$ cat src/rtl/rr_arb_mux.sv
`default_nettype none
// ============================================================================
// Module   : rr_arb_mux
// Purpose  : Registered N-to-1 multiplexer with a built-in arbiter and
//            valid/ready handshakes on every input channel and on the output.
//            It supports round-robin (PRIO_MODE=0) or fixed lowest-index
//            priority (PRIO_MODE=1) arbitration, a synchronous flush, and a
//            one-entry output register.
// Ports    :
//   clk        in   system clock, rising edge
//   rst        in   asynchronous reset, active low
//   flush      in   synchronous flush, active high
//   in_data    in   NUM_IN*WIDTH packed data, channel i at [i*WIDTH +: WIDTH]
//   in_valid   in   NUM_IN per-channel request
//   in_ready   out  NUM_IN per-channel accept (at most one bit high)
//   out_data   out  WIDTH registered selected data
//   out_src    out  SEL_W index of the channel that produced out_data
//   out_valid  out  output register holds a valid item
//   out_ready  in   consumer accepts the output this cycle
// Revision : 1.0  initial release
// ============================================================================
module rr_arb_mux #(
  parameter int WIDTH     = 32,
  parameter int NUM_IN    = 4,
  parameter int PRIO_MODE = 0,
  localparam int SEL_W    = $clog2(NUM_IN)
) (
  input  logic                    clk,
  input  logic                    rst,
  input  logic                    flush,
  input  logic [NUM_IN*WIDTH-1:0] in_data,
  input  logic [NUM_IN-1:0]       in_valid,
  output logic [NUM_IN-1:0]       in_ready,
  output logic [WIDTH-1:0]        out_data,
  output logic [SEL_W-1:0]        out_src,
  output logic                    out_valid,
  input  logic                    out_ready
);

  logic [SEL_W-1:0]  ptr_q, ptr_d;
  logic [WIDTH-1:0]  out_data_q, out_data_d;
  logic [SEL_W-1:0]  out_src_q, out_src_d;
  logic              out_valid_q, out_valid_d;

  logic              w_can_load;
  logic              w_any;
  logic [SEL_W-1:0]  w_sel;
  logic [NUM_IN-1:0] w_grant;
  logic              w_xfer;

  // The output slot can take a new item when it is empty or being drained
  // in the same cycle; a flush blocks all loading.
  assign w_can_load = !flush && (!out_valid_q || out_ready);

  // Request scan. Offsets are visited from the far end towards the base so
  // that the closest requester to the base index is the one left in w_sel.
  // Only in_valid and the pointer feed this path, never in_data.
  always_comb begin
    int base;
    int idx;
    w_any = 1'b0;
    w_sel = '0;
    base  = (PRIO_MODE != 0) ? 0 : int'(ptr_q);
    idx   = 0;
    for (int k = NUM_IN - 1; k >= 0; k--) begin
      idx = base + k;
      if (idx >= NUM_IN) begin
        idx = idx - NUM_IN;
      end
      if (in_valid[idx]) begin
        w_any = 1'b1;
        w_sel = SEL_W'(idx);
      end
    end
  end

  always_comb begin
    w_grant = '0;
    if (w_any) begin
      w_grant[w_sel] = 1'b1;
    end
  end

  // Gating with rst keeps every in_ready low while reset is held, even
  // though the registers themselves are already cleared.
  assign in_ready = w_grant & {NUM_IN{w_can_load & rst}};
  assign w_xfer   = w_any && w_can_load;

  always_comb begin
    out_valid_d = out_valid_q;
    out_data_d  = out_data_q;
    out_src_d   = out_src_q;
    ptr_d       = ptr_q;
    if (flush) begin
      out_valid_d = 1'b0;
    end else if (w_xfer) begin
      out_valid_d = 1'b1;
      out_data_d  = in_data[w_sel*WIDTH +: WIDTH];
      out_src_d   = w_sel;
      ptr_d       = (w_sel == SEL_W'(NUM_IN - 1)) ? '0 : w_sel + 1'b1;
    end else if (out_ready) begin
      // Drain without refill: data and source keep their last values.
      out_valid_d = 1'b0;
    end
  end

  always_ff @(posedge clk or negedge rst) begin
    if (!rst) begin
      ptr_q       <= '0;
      out_data_q  <= '0;
      out_src_q   <= '0;
      out_valid_q <= 1'b0;
    end else begin
      ptr_q       <= ptr_d;
      out_data_q  <= out_data_d;
      out_src_q   <= out_src_d;
      out_valid_q <= out_valid_d;
    end
  end

  assign out_data  = out_data_q;
  assign out_src   = out_src_q;
  assign out_valid = out_valid_q;

endmodule
`default_nettype wire

$ cat config.mk
export PLATFORM = asap7
export DESIGN_NAME = rr_arb_mux
export DESIGN_NICKNAME = d
export VERILOG_FILES = /design/src/rtl/rr_arb_mux.sv
export SDC_FILE = /design/constraint.sdc
export NUM_CORES = 1
export LEC_CHECK = 0
export ABC_AREA = 1
export BUFFER_PORTS_ARGS = -buffer_cell BUFx2_ASAP7_75t_R
export CAP_MARGIN = 25
export CORE_UTILIZATION = 55
export CORNER = TC
export DETAILED_ROUTE_END_ITERATION = 12
export HOLD_SLACK_MARGIN = 3.0
export PLACE_DENSITY = 0.95
export REMOVE_ABC_BUFFERS = 1
export SLEW_MARGIN = 25
export SYNTH_ARGS = -nofsm -noshare
export SYNTH_HDL_FRONTEND = slang
export SYNTH_SLANG_ARGS = --single-unit
$ cat constraint.sdc
# times in ps, capacitances in fF
create_clock -name clk -period 1090 [get_ports clk]
set_input_delay 218 -clock clk [delete_from_list [all_inputs] [get_ports clk]]
set_output_delay 218 -clock clk [all_outputs]
set_load 10 [all_outputs]
* Word-level counts from Yosys, hierarchy flattened *
Cells that the tools add are included.

operators by class
  equality and inequality tests = 1
  muxes and demuxes = 31
  reduce and logical (&&, ||, !) cells = 8
  divide/modulo/power cells = 0
  $lt $le $gt $ge = 10
  multiply operators = 0
  shifts and indexed selects = 1
  bitwise operators = 3
  add/subtract/negate cells = 8

operator list
  cell                                                                            number
  32-bit by 4-bit less-than comparator with 1-bit output (second input constant)  4
  32-bit 2-to-1 mux                                                               4
  128-bit by 8-bit indexed part select with 32-bit output                         1
  1-bit 2-to-1 mux                                                                16
  3-bit by 3-bit subtractor with 4-bit output (second input constant)             3
  2-bit 2-to-1 mux                                                                5
  3-bit >= comparator (second input constant)                                     3
  1-bit binary-select mux with 2-bit select                                       4
  2-bit by 2-bit adder with 3-bit output (second input constant)                  2
  4-bit AND                                                                       1
  4-bit 2-to-1 mux                                                                1
  2-bit by 3-bit subtractor with 4-bit output (second input constant)             1
  2-bit by 1-bit adder with 3-bit output (second input constant)                  1
  2-bit by 3-bit >= comparator with 1-bit output (second input constant)          1
  1-bit logical AND                                                               3
  2-bit by 3-bit less-than comparator with 1-bit output (second input constant)   1
  3-bit nonzero test                                                              1
  2-bit by 1-bit adder with 2-bit output (second input constant)                  1
  1-bit demux with 2-bit select                                                   1
  2-bit equality test (second input constant)                                     1
  2-bit by 1-bit >= comparator with 1-bit output (second input constant)          1
  1-bit zero test                                                                 2
  2-bit AND reduction                                                             1
  1-bit AND                                                                       1
  other kinds (2)                                                                 2

word-level totals
  output and inout bits = 39
  memory bits (read-only) = 0
  logic and storage cells = 66
  RAM bits = 0
  memories kept = 0
  register bits = 37
  input bits = 136
  latch bits = 0

* Depth between registers and ports, before layout *
Gate-level depths: netlist (run 1).

  depth after elaboration = 16
  mapped depth = 13
  depth with buffers taken out = 11

* Least setup slack after synthesis (run 1) *
Ideal clock, no wire load.

  path type = input to output
  from = in in_valid[2]
  to = out in_ready[0]
  cell stages on the path = 9
  data arrival time = 454.8 ps
  slack = 417.2 ps
  cell sequence = INVx1 -> NAND2x1 -> NAND2x1 -> NAND2x1 -> OR3x1 -> AND2x2 -> BUFx2 -> BUFx2 -> AND4x1

on the way
  longest elaborated chain between the ends = 13
  elaborated cells between the ends (all ways) = 27
  classes of those cells = order compare: 2; mux: 23; bitwise: 1; reduce/logical: 1

ends and longest elaborated chain
  what                                                                                                                                                  RTL line  text
  start, declared                                                                                                                                       32        input logic [NUM_IN-1:0] in_valid,
  1-bit binary-select mux with 2-bit select                                                                                                             70        if (in_valid[idx]) begin
  1-bit 2-to-1 mux (implied by the code) (2 in a row)                                                                                                   70
  2-bit 2-to-1 mux (4 in a row)                                                                                                                         70
  2-bit by 3-bit less-than comparator with 1-bit output (implied by the code) / 2-bit by 1-bit >= comparator with 1-bit output (equally long branches)  80        w_grant[w_sel] = 1'b1;
  1-bit logical AND (implied by the code)                                                                                                               80
  1-bit 2-to-1 mux (implied by the code)                                                                                                                80
  1-bit demux with 2-bit select                                                                                                                         80
  4-bit 2-to-1 mux *                                                                                                                                    79        if (w_any) begin
  4-bit AND *                                                                                                                                           86        assign in_ready = w_grant & {NUM_IN{w_can_load & rst}};
  end, declared                                                                                                                                         33        output logic [NUM_IN-1:0] in_ready,

Every way passes the cells marked *; elsewhere a longest branch is shown, timed or not. The select of a mux whose other input is x is not followed.

* Worst setup path in the final report (run 1) *
  from = in in_valid[0]
  to = out in_ready[3]

The elaborated chain is that of the path after synthesis.

==> out/qor.csv, run 1 <==
metric,value,unit
final setup fails,0,
Adder-Cell Fraction of Synth Area,0,%
drt drc,0,
Simple-Gate Fraction of Synth Area,31.4,%
WS Path Type,primary input to primary output,
worst-path maximum fanout,56,
worst reg-to-reg path cell count,11,
Slew HR,33.8,%
Async SR Flop Fraction,100,%
largest family of logic cells by synthesized area,simple AND/OR/NAND/NOR gates,
first-pass GRT wire length,2.22,mm
Initial Util,56.8,%
deepest clock path buffer count,2,
WP data required,872,ps
# fillers,549,
Routed WL,1.34,mm
detailed placement HPWL,1.07,mm
Critical Path End,in_ready[3],
"Setup Fix Bufs, Post-CTS",0,
"CTS clk-pin slew, worst paths",35,ps
Reg area,14.0,sq um
worst hold path type,flip-flop to flip-flop,
post-synthesis sequential area ratio,22.9,%
vias in the first global route,4990,
TritonRoute pass-1 iters,2,
RR Startpoint,ptr_q[0],
Inst Count DP,731,
Main synth FF type,DFFASRHQNx1,
unique cell type count in the Yosys netlist,27,
vias,4840,
Netlist Area Pre-Place,61.4,sq um
Buffers on Ports,174,
CTS Sinks,37,
final setup TNS,0,ps
Area Overhead vs Synth,19.9,%
post-DR wirelength/cell,1.82,um
multi-input gate area in the final layout,38.8,sq um
RSZ-0062 raised after global routing,false,
CORE AREA,108,sq um
Root Buffer,BUFx2,
Vias per Instance,6.55,
mean post-synth cell area,0.128,sq um
reg-to-reg critical path endpoint,out_data[10],
H-tree levels,2,
overall die area,158,sq um
fin crit share,70.4,%
fin cells,739,
Layout Nets,798,
f_max,1.30,GHz
Post-CTS Resized,0,
Max Cap Violations,0,
reg2reg setup slack,547,ps
top-area cell type share of the netlist area,22.9,%
warnings from Yosys,1,
worst slew pin tran,212,ps
GRT Overall Usage,10.4,%
CTS tree,done,
Worst Setup SP,in_valid[0],
CTS buffer count,5,
DR iter-0 viols,61,
Top Ports,175,
XOR/XNOR share of the synthesized area,0.570,%
proportion of layout cells with a drive suffix above 1,31.4,%
# diodes,0,
gpl congestion,0.539,
Detail Route Antenna Nets,0,
row count,38,
Seq cells post-synth,37,
clock latency on the worst-skew pair,53,ps
Setup crit end kind,primary output,
Synth area leader,DFFASRHQNx1,
Die Wd,12.6,um
Hold Path Cell Cnt,1,
largest net degree at the start of global routing,57,
Synth area leaders,"DFFASRHQNx1 23%, AOI21x1 18%, NAND3x1 14%, OAI21x1 11%, NOR2x1 11%",
grt ovf,0,
CTS hold repair buffers,0,
run status,"finished, final reports clean",
compound-gate portion of the synthesized area,31.2,%
DIE HEIGHT,12.6,um
Worst Skew,5.83,ps
top-count cell post-synth,AOI21x1,
gate count after technology mapping,480,
Max Slew Vio Count,0,
synth cell count leaders,"93 x AOI21x1, 77 x NOR2x1, 60 x OAI21x1",
CP arrival,550,ps
Tmin final,768,ps
Hold Fails Final Rpt,0,
crit start category,primary input,
layout make-up:
class	count	share of cell area, %
clock buffers	8	1.25
inverters	61	3.68
multi-input cells	340	52.7
flip-flops and latches	37	19.1
well taps	76	3.01
tie cells	37	2.20
repair buffers	180	18.1
worst max-delay path: stages:
cell	delay, ps
BUFx2	18
NAND2x1	21
AOI21x1	25
AOI21x1	21
OAI21x1	22
NOR2x1	17
BUFx6f	57
NOR2x1	74
AND4x1	32
BUFx2	36
routing by layer:
metal  share of wire (%)  track usage (%)  routed length (um)
M2                    31             20.5                 420
M3                    48             21.2                 645
M4                    13             4.17                 172
M5                   7.7             5.22                 104
M6                     0                0                   0
M7                     0                0                   0
per-stage QoR:
step                setup WS [ps]  instance area [sq um]  util [%]  hold slack, ps
floorplan                     111                   57.1         -            56.4
finish                        322                   73.6      68.1            57.0
global route                  306                   73.6      68.1            60.9
CTS                           320                   73.6      68.1            57.0
global placement              329                   72.7      67.3            58.8
detailed placement            320                   72.7      67.3            58.7
how the worst min path moves through the flow:
| stage | start | to | slack (ps) |
|---|---|---|---|
| 6_report | out_src[0] | out_src[0] | 57 |
| 5_1_grt | out_src[0] | out_src[0] | 61 |
| 4_1_cts | out_src[0] | out_src[0] | 57 |
| 3_5_place_dp | out_src[0] | out_src[0] | 59 |
| 3_3_place_gp | out_src[0] | out_src[0] | 59 |
| 2_1_floorplan | out_src[0] | out_src[0] | 56 |
logic make-up (layout without fill, tap and decap cells):
group | after synthesis | after routing
buf+inv | 102 | 249
other cells | 1 | 37
xor+xnor | 2 | 2
flops | 37 | 37
simple gates | 172 | 172
compound gates | 166 | 166
flip-flops by register name, indices dropped and copies added (netlist names):
| register | count |
|---|---|
| out_src | 2 |
| ptr_q | 2 |
| out_data | 32 |
| out_valid | 1 |
placed cells by master, fill, tap and decap left out, drive strengths merged:
| cell type | count |
|---|---|
| NAND3 | 55 |
| TIEHI | 37 |
| AND3 | 8 |
| INV | 61 |
| OA21 | 11 |
| OAI21 | 60 |
| AO21 | 2 |
| OR3 | 2 |
| NAND2 | 22 |
| DFFASRHQN | 37 |
| BUF | 188 |
| NOR2 | 77 |
| XOR2 | 1 |
| AND2 | 4 |
| AND4 | 4 |
| AOI21 | 93 |
| XNOR2 | 1 |
Power of run 1 is left out: the tool's default activity adds up to more than one toggle a clock period on the data nets, which glitch-free logic cannot reach.
==> run 2, diff against run 1 <==
Settings changed: CORE_UTILIZATION 55 to 52, PLACE_DENSITY 0.95 to 0.91.
Clock period 1090 ps to 740 ps, I/O delays scaled along.
==> run 2 against run 1 <==
Net effect: via count rose by 0.12%; global-route usage fell by 0.35 points; count of clock-buffer cells in the layout did not move; register-to-register slack got worse by 340 ps; clock skew fell by 2.8 ps; design area barely moved; sequential cell count did not move; routed wire length fell by 0.45%; largest cell class unchanged; highest routed layer unchanged.
==> out/qor.csv, run 2 (synthesized netlist as in run 1, its figures left out) <==
metric,value,unit
RSZ-0062 raised after global routing,false,
first-pass GRT wire length,2.23,mm
CP arrival,473,ps
WS Path Type,flip-flop to primary output,
WP data required,592,ps
DIE HEIGHT,12.9,um
Area Overhead vs Synth,20.0,%
Inst Count DP,734,
reg2reg setup slack,210,ps
most frequent cells in the layout,"177 x BUFx2, 93 x AOI21x1, 77 x NOR2x1",
Detail Route Antenna Nets,0,
final setup fails,0,
Max Cap Violations,0,
worst-path maximum fanout,13,
Setup crit end kind,primary output,
grt ovf,0,
hold_ws,59.5,ps
Layout Nets,799,
Placed Area,72.9,sq um
design area,73.7,sq um
Buffers on Ports,174,
Tmin final,621,ps
Vias per Instance,6.53,
Die Wd,12.9,um
"most common cell after layout, fill and taps aside",BUFx2,
clock latency on the worst-skew pair,55,ps
Max Slew Vio Count,0,
Routed WL,1.34,mm
CTS hold repair buffers,0,
H-tree levels,2,
CTS Sinks,37,
CTS buffer count,5,
Initial Util,54.0,%
deepest clock path buffer count,2,
RR Startpoint,ptr_q[0],
worst hold path type,flip-flop to flip-flop,
TritonRoute pass-1 iters,3,
overall die area,165,sq um
Hold Fails Final Rpt,0,
CTS tree,done,
Slew HR,11.5,%
Worst Setup SP,ptr_q[0],
Post-CTS Resized,0,
GRT Overall Usage,10.1,%
Worst Skew,3.05,ps
"Setup Fix Bufs, Post-CTS",0,
"CTS clk-pin slew, worst paths",21,ps
fin cells,742,
worst slew pin tran,283,ps
max reg flops,32,
Root Buffer,BUFx4,
Top Ports,175,
f_max,1.61,GHz
CORE AREA,114,sq um
fin crit share,84.0,%
largest net degree at the start of global routing,68,
gpl congestion,0.554,
drt drc,0,
proportion of layout cells with a drive suffix above 1,31.5,%
vias,4846,
final setup TNS,0,ps
Critical Path End,in_ready[3],
DR iter-0 viols,45,
reg-to-reg critical path endpoint,out_data[18],
vias in the first global route,4883,
detailed placement HPWL,1.06,mm
crit start category,flip-flop,
run status,"finished, final reports clean",
# diodes,0,
worst reg-to-reg path cell count,12,
row count,39,
post-DR wirelength/cell,1.80,um
==> run 2: changes by cell type in the layout (fill, tap and decap cells not counted), sizes merged <==
cell	delta
BUF	+1
==> run 2: critical path, cell delays in order, from the launching register on <==
cell and delay (ps):
DFFASRHQNx1 119, INVx2 39, NAND2x1 28, NAND2x1 21
NAND2x1 23, NAND2x1 15, AOI21x1 21, NOR2x1 18
NOR2x1 48, AND4x1 44, BUFx2 39
==> run 2: cell type report <==
cell class,count,area (sq um)
inverters,61,2.71
fillers,602,40.1
tie cells,37,1.62
flip-flops and latches,37,14.0
clock buffers,8,0.729
repair buffers,181,13.5
multi-input cells,340,38.8
well taps,78,2.27
==> run 2: how the worst min path moves through the flow <==
stage,start,endpoint,slack [ps],cells past startpoint
after floorplan,out_src[0],out_src[0],56,1
after global placement,out_src[0],out_src[0],58,1
after detailed placement,out_src[0],out_src[0],60,1
after CTS,out_src[0],out_src[0],60,1
after global routing,out_src[0],out_src[0],61,1
final,out_src[0],out_src[0],59,1
==> run 2: routing by layer <==
metal | vias up | global-route usage [%] | share of wire (%) | wire, um
M5 | 0 | 3.69 | 6.0 | 80
M2 | 2527 | 21.2 | 33 | 440
M3 | 323 | 20.6 | 49 | 655
M6 | 0 | 0 | 0 | 0
M7 | - | 0 | 0 | 0
M4 | 95 | 3.84 | 12 | 160
M1 | 1901 | - | - | -
==> run 2: stage by stage <==
step                utilization [%]  setup slack [ps]
finish                         64.8               119
global route                   64.8              98.6
CTS                            64.8               120
detailed placement             64.1               176
global placement               64.1               182
floorplan                         -             -98.7
Power of run 2 is left out for the same reason.
==> run 3, diff against run 2 <==
Settings changed: ABC_AREA 1 to 0, CORE_UTILIZATION 52 to 44, PLACE_DENSITY 0.91 to 0.87.
Clock period 740 ps to 510 ps, I/O delays scaled along.
==> run 3 against run 2 <==
Net effect: synthesized cell count is 27% lower; sequential share of layout area is 3.3 points higher; via count is 8.0% lower; utilization is 6.1 points lower; global-route usage is 0.23 points higher; worst setup slack worse by 73 ps; critical path type unchanged; count of clock-buffer cells in the layout is 1 lower.
==> out/qor.csv, run 3 <==
metric,value,unit
Switch Pwr,0.219,mW
most frequent cells in the layout,"180 x BUFx2, 69 x AND3x1, 41 x INVx1",
total power,0.463,mW
TritonRoute pass-1 iters,4,
Critical-path top delay cell,DFFASRHQNx1,
Worst Skew,4.59,ps
CTS Sinks,37,
proportion of layout cells with a drive suffix above 1,55.6,%
Tmin final,464,ps
worst slew pin tran,161,ps
WP data required,408,ps
run status,"finished, final reports clean",
# diodes,0,
row count,38,
Leak Pwr,41.6,nW
deepest clock path buffer count,2,
Reg power frac,25.9,%
Slew HR,49.8,%
DIE HEIGHT,12.5,um
CORE AREA,107,sq um
Die Wd,12.5,um
DR iter-0 viols,98,
CTS hold repair buffers,0,
"Setup Fix Bufs, Post-CTS",0,
CP arrival,362,ps
warnings from Yosys,1,
WS Path Type,flip-flop to primary output,
maximum vdd ir drop,2.76,mV
P per Cell Area,7380,nW/um^2
DRT M2 WL,444,um
"CTS clk-pin slew, worst paths",34,ps
grt ovf,0,
Post-Place Setup Slack,66.4,ps
crit start category,flip-flop,
post-synthesis sequential area ratio,29.2,%
# fillers,599,
share of total power in combinational logic,64.1,%
Async SR Flop Fraction,100,%
"most common cell after layout, fill and taps aside",BUFx2,
worst setup margin,45.7,ps
f_max,2.15,GHz
CTS buffer count,5,
Initial Util,45.0,%
Clock power frac,10.0,%
Layout Nets,679,
RSZ-0062 raised after global routing,false,
H-tree levels,2,
GRT Overall Usage,10.3,%
top-count cell post-synth,AND3x1,
mean post-synth cell area,0.137,sq um
final setup fails,0,
CTS tree,done,
overall die area,155,sq um
Detail Route Antenna Nets,0,
vias,4458,
Synth area leaders,"DFFASRHQNx1 29%, OA31x2 18%, AND3x1 13%, AO221x1 10%, OR2x2 5.8%",
Synth area leader,DFFASRHQNx1,
Power Internal,0.244,mW
WL M3,651,um
synth cell count leaders,"69 x AND3x1, 41 x INVx1, 39 x OA31x2",
clock latency on the worst-skew pair,52,ps
vias in the first global route,4395,
detailed placement HPWL,1.04,mm
unique cell type count in the Yosys netlist,27,
Area Overhead vs Synth,30.5,%
largest net degree at the start of global routing,51,
worst-path maximum fanout,19,
Max Cap Violations,0,
fin crit share,91.0,%
worst hold path type,primary input to asynchronous set/reset pin,
Post-CTS Resized,0,
final setup TNS,0,ps
gpl congestion,0.563,
gate count after technology mapping,351,
switch share,47.3,%
max incr delay on CP,99,ps
Seq cells post-synth,37,
max reg flops,32,
crit-path leading delay family,compound AO/OA/AOI/OAI gates,
Hold Fails Final Rpt,0,
M4 wire length,176,um
Buffers on Ports,174,
Vias per Instance,7.20,
Netlist Area Pre-Place,48.1,sq um
post-DR wirelength/cell,2.20,um
CP cell instances,OA211x2 -> OA21x2 -> AND4x1 -> BUFx2,
Root Buffer,BUFx2,
Routed WL,1.36,mm
Setup crit end kind,primary output,
Top Ports,175,
first-pass GRT wire length,2.04,mm
top-area cell type share of the netlist area,29.2,%
Worst Path Buf+Inv,1,
Max Slew Vio Count,0,
drt drc,0,
Main synth FF type,DFFASRHQNx1,
## run 3: final cells by class
cell class	instances	area, sq um	area share (%)
clock buffer	7	0.612	0.976
multi-input combinational	234	28.6	45.7
tie	37	1.62	2.58
inverter	43	1.91	3.04
tap	76	2.22	3.53
sequential	37	14.0	22.4
timing repair buffer	185	13.7	21.8
## run 3: metal layers
metal / share of wire [%] / GRT usage [%] / vias up
M1: - / - / 1642
M2: 33 / 21.6 / 2304
M3: 48 / 21.8 / 396
M4: 13 / 3.24 / 116
M5: 6.5 / 3.65 / 0
M6: 0 / 0 / 0
M7: 0 / 0 / -
## run 3: logic make-up (layout without fill, tap and decap cells)
| family | after synthesis | after routing | share of synthesized area (%) |
|---|---|---|---|
| AND/OR/NAND/NOR | 121 | 121 | 22.2 |
| buffers and inverters | 79 | 235 | 11.1 |
| other | 1 | 37 | 0.0910 |
| AO/OA/AOI/OAI | 113 | 113 | 37.4 |
| flip-flops | 37 | 37 | 29.2 |
## run 3: per-stage QoR
stage               instances  hold slack [ps]  utilization [%]  instance area [sq um]
floorplan                 351             75.1                -                   46.2
global placement          612             71.6             58.1                   62.1
detailed placement        612             71.2             58.1                   62.1
CTS                       619             46.9             58.7                   62.7
global route              619             45.4             58.7                   62.7
finish                    619             47.8             58.7                   62.7
## run 3: path summary, 6_finish.rpt
path	start	endpoint	slack, ps	cells after the start
hold / removal	rst	out_valid	48	1
max in group asynchronous	rst	out_data[30]	378	2
setup / recovery	ptr_q[1]	in_ready[2]	46	4
setup reg to reg	ptr_q[1]	out_data[3]	113	6
hold reg to reg	out_src[0]	out_src[0]	71	2
min in group clk	flush	out_valid	68	3
## run 3: power by group through the flow
stage	Clock [mW]	Combinational, mW	Sequential, mW
final	0.0463	0.297	0.120
after global routing	0.0486	0.306	0.121
after detailed placement	0	0.296	0.123
after global placement	0	0.293	0.122
after floorplan	0	0.227	0.121
after CTS	0.0464	0.297	0.120
## run 3: worst register-to-register path: stages (launching register included)
cell         delay, ps
DFFASRHQNx1         99
INVx2               30
AND4x1              65
OR3x2               32
BUFx3               43
AND3x1              82
OA31x2              30
Power figures use the tool's default switching activity.
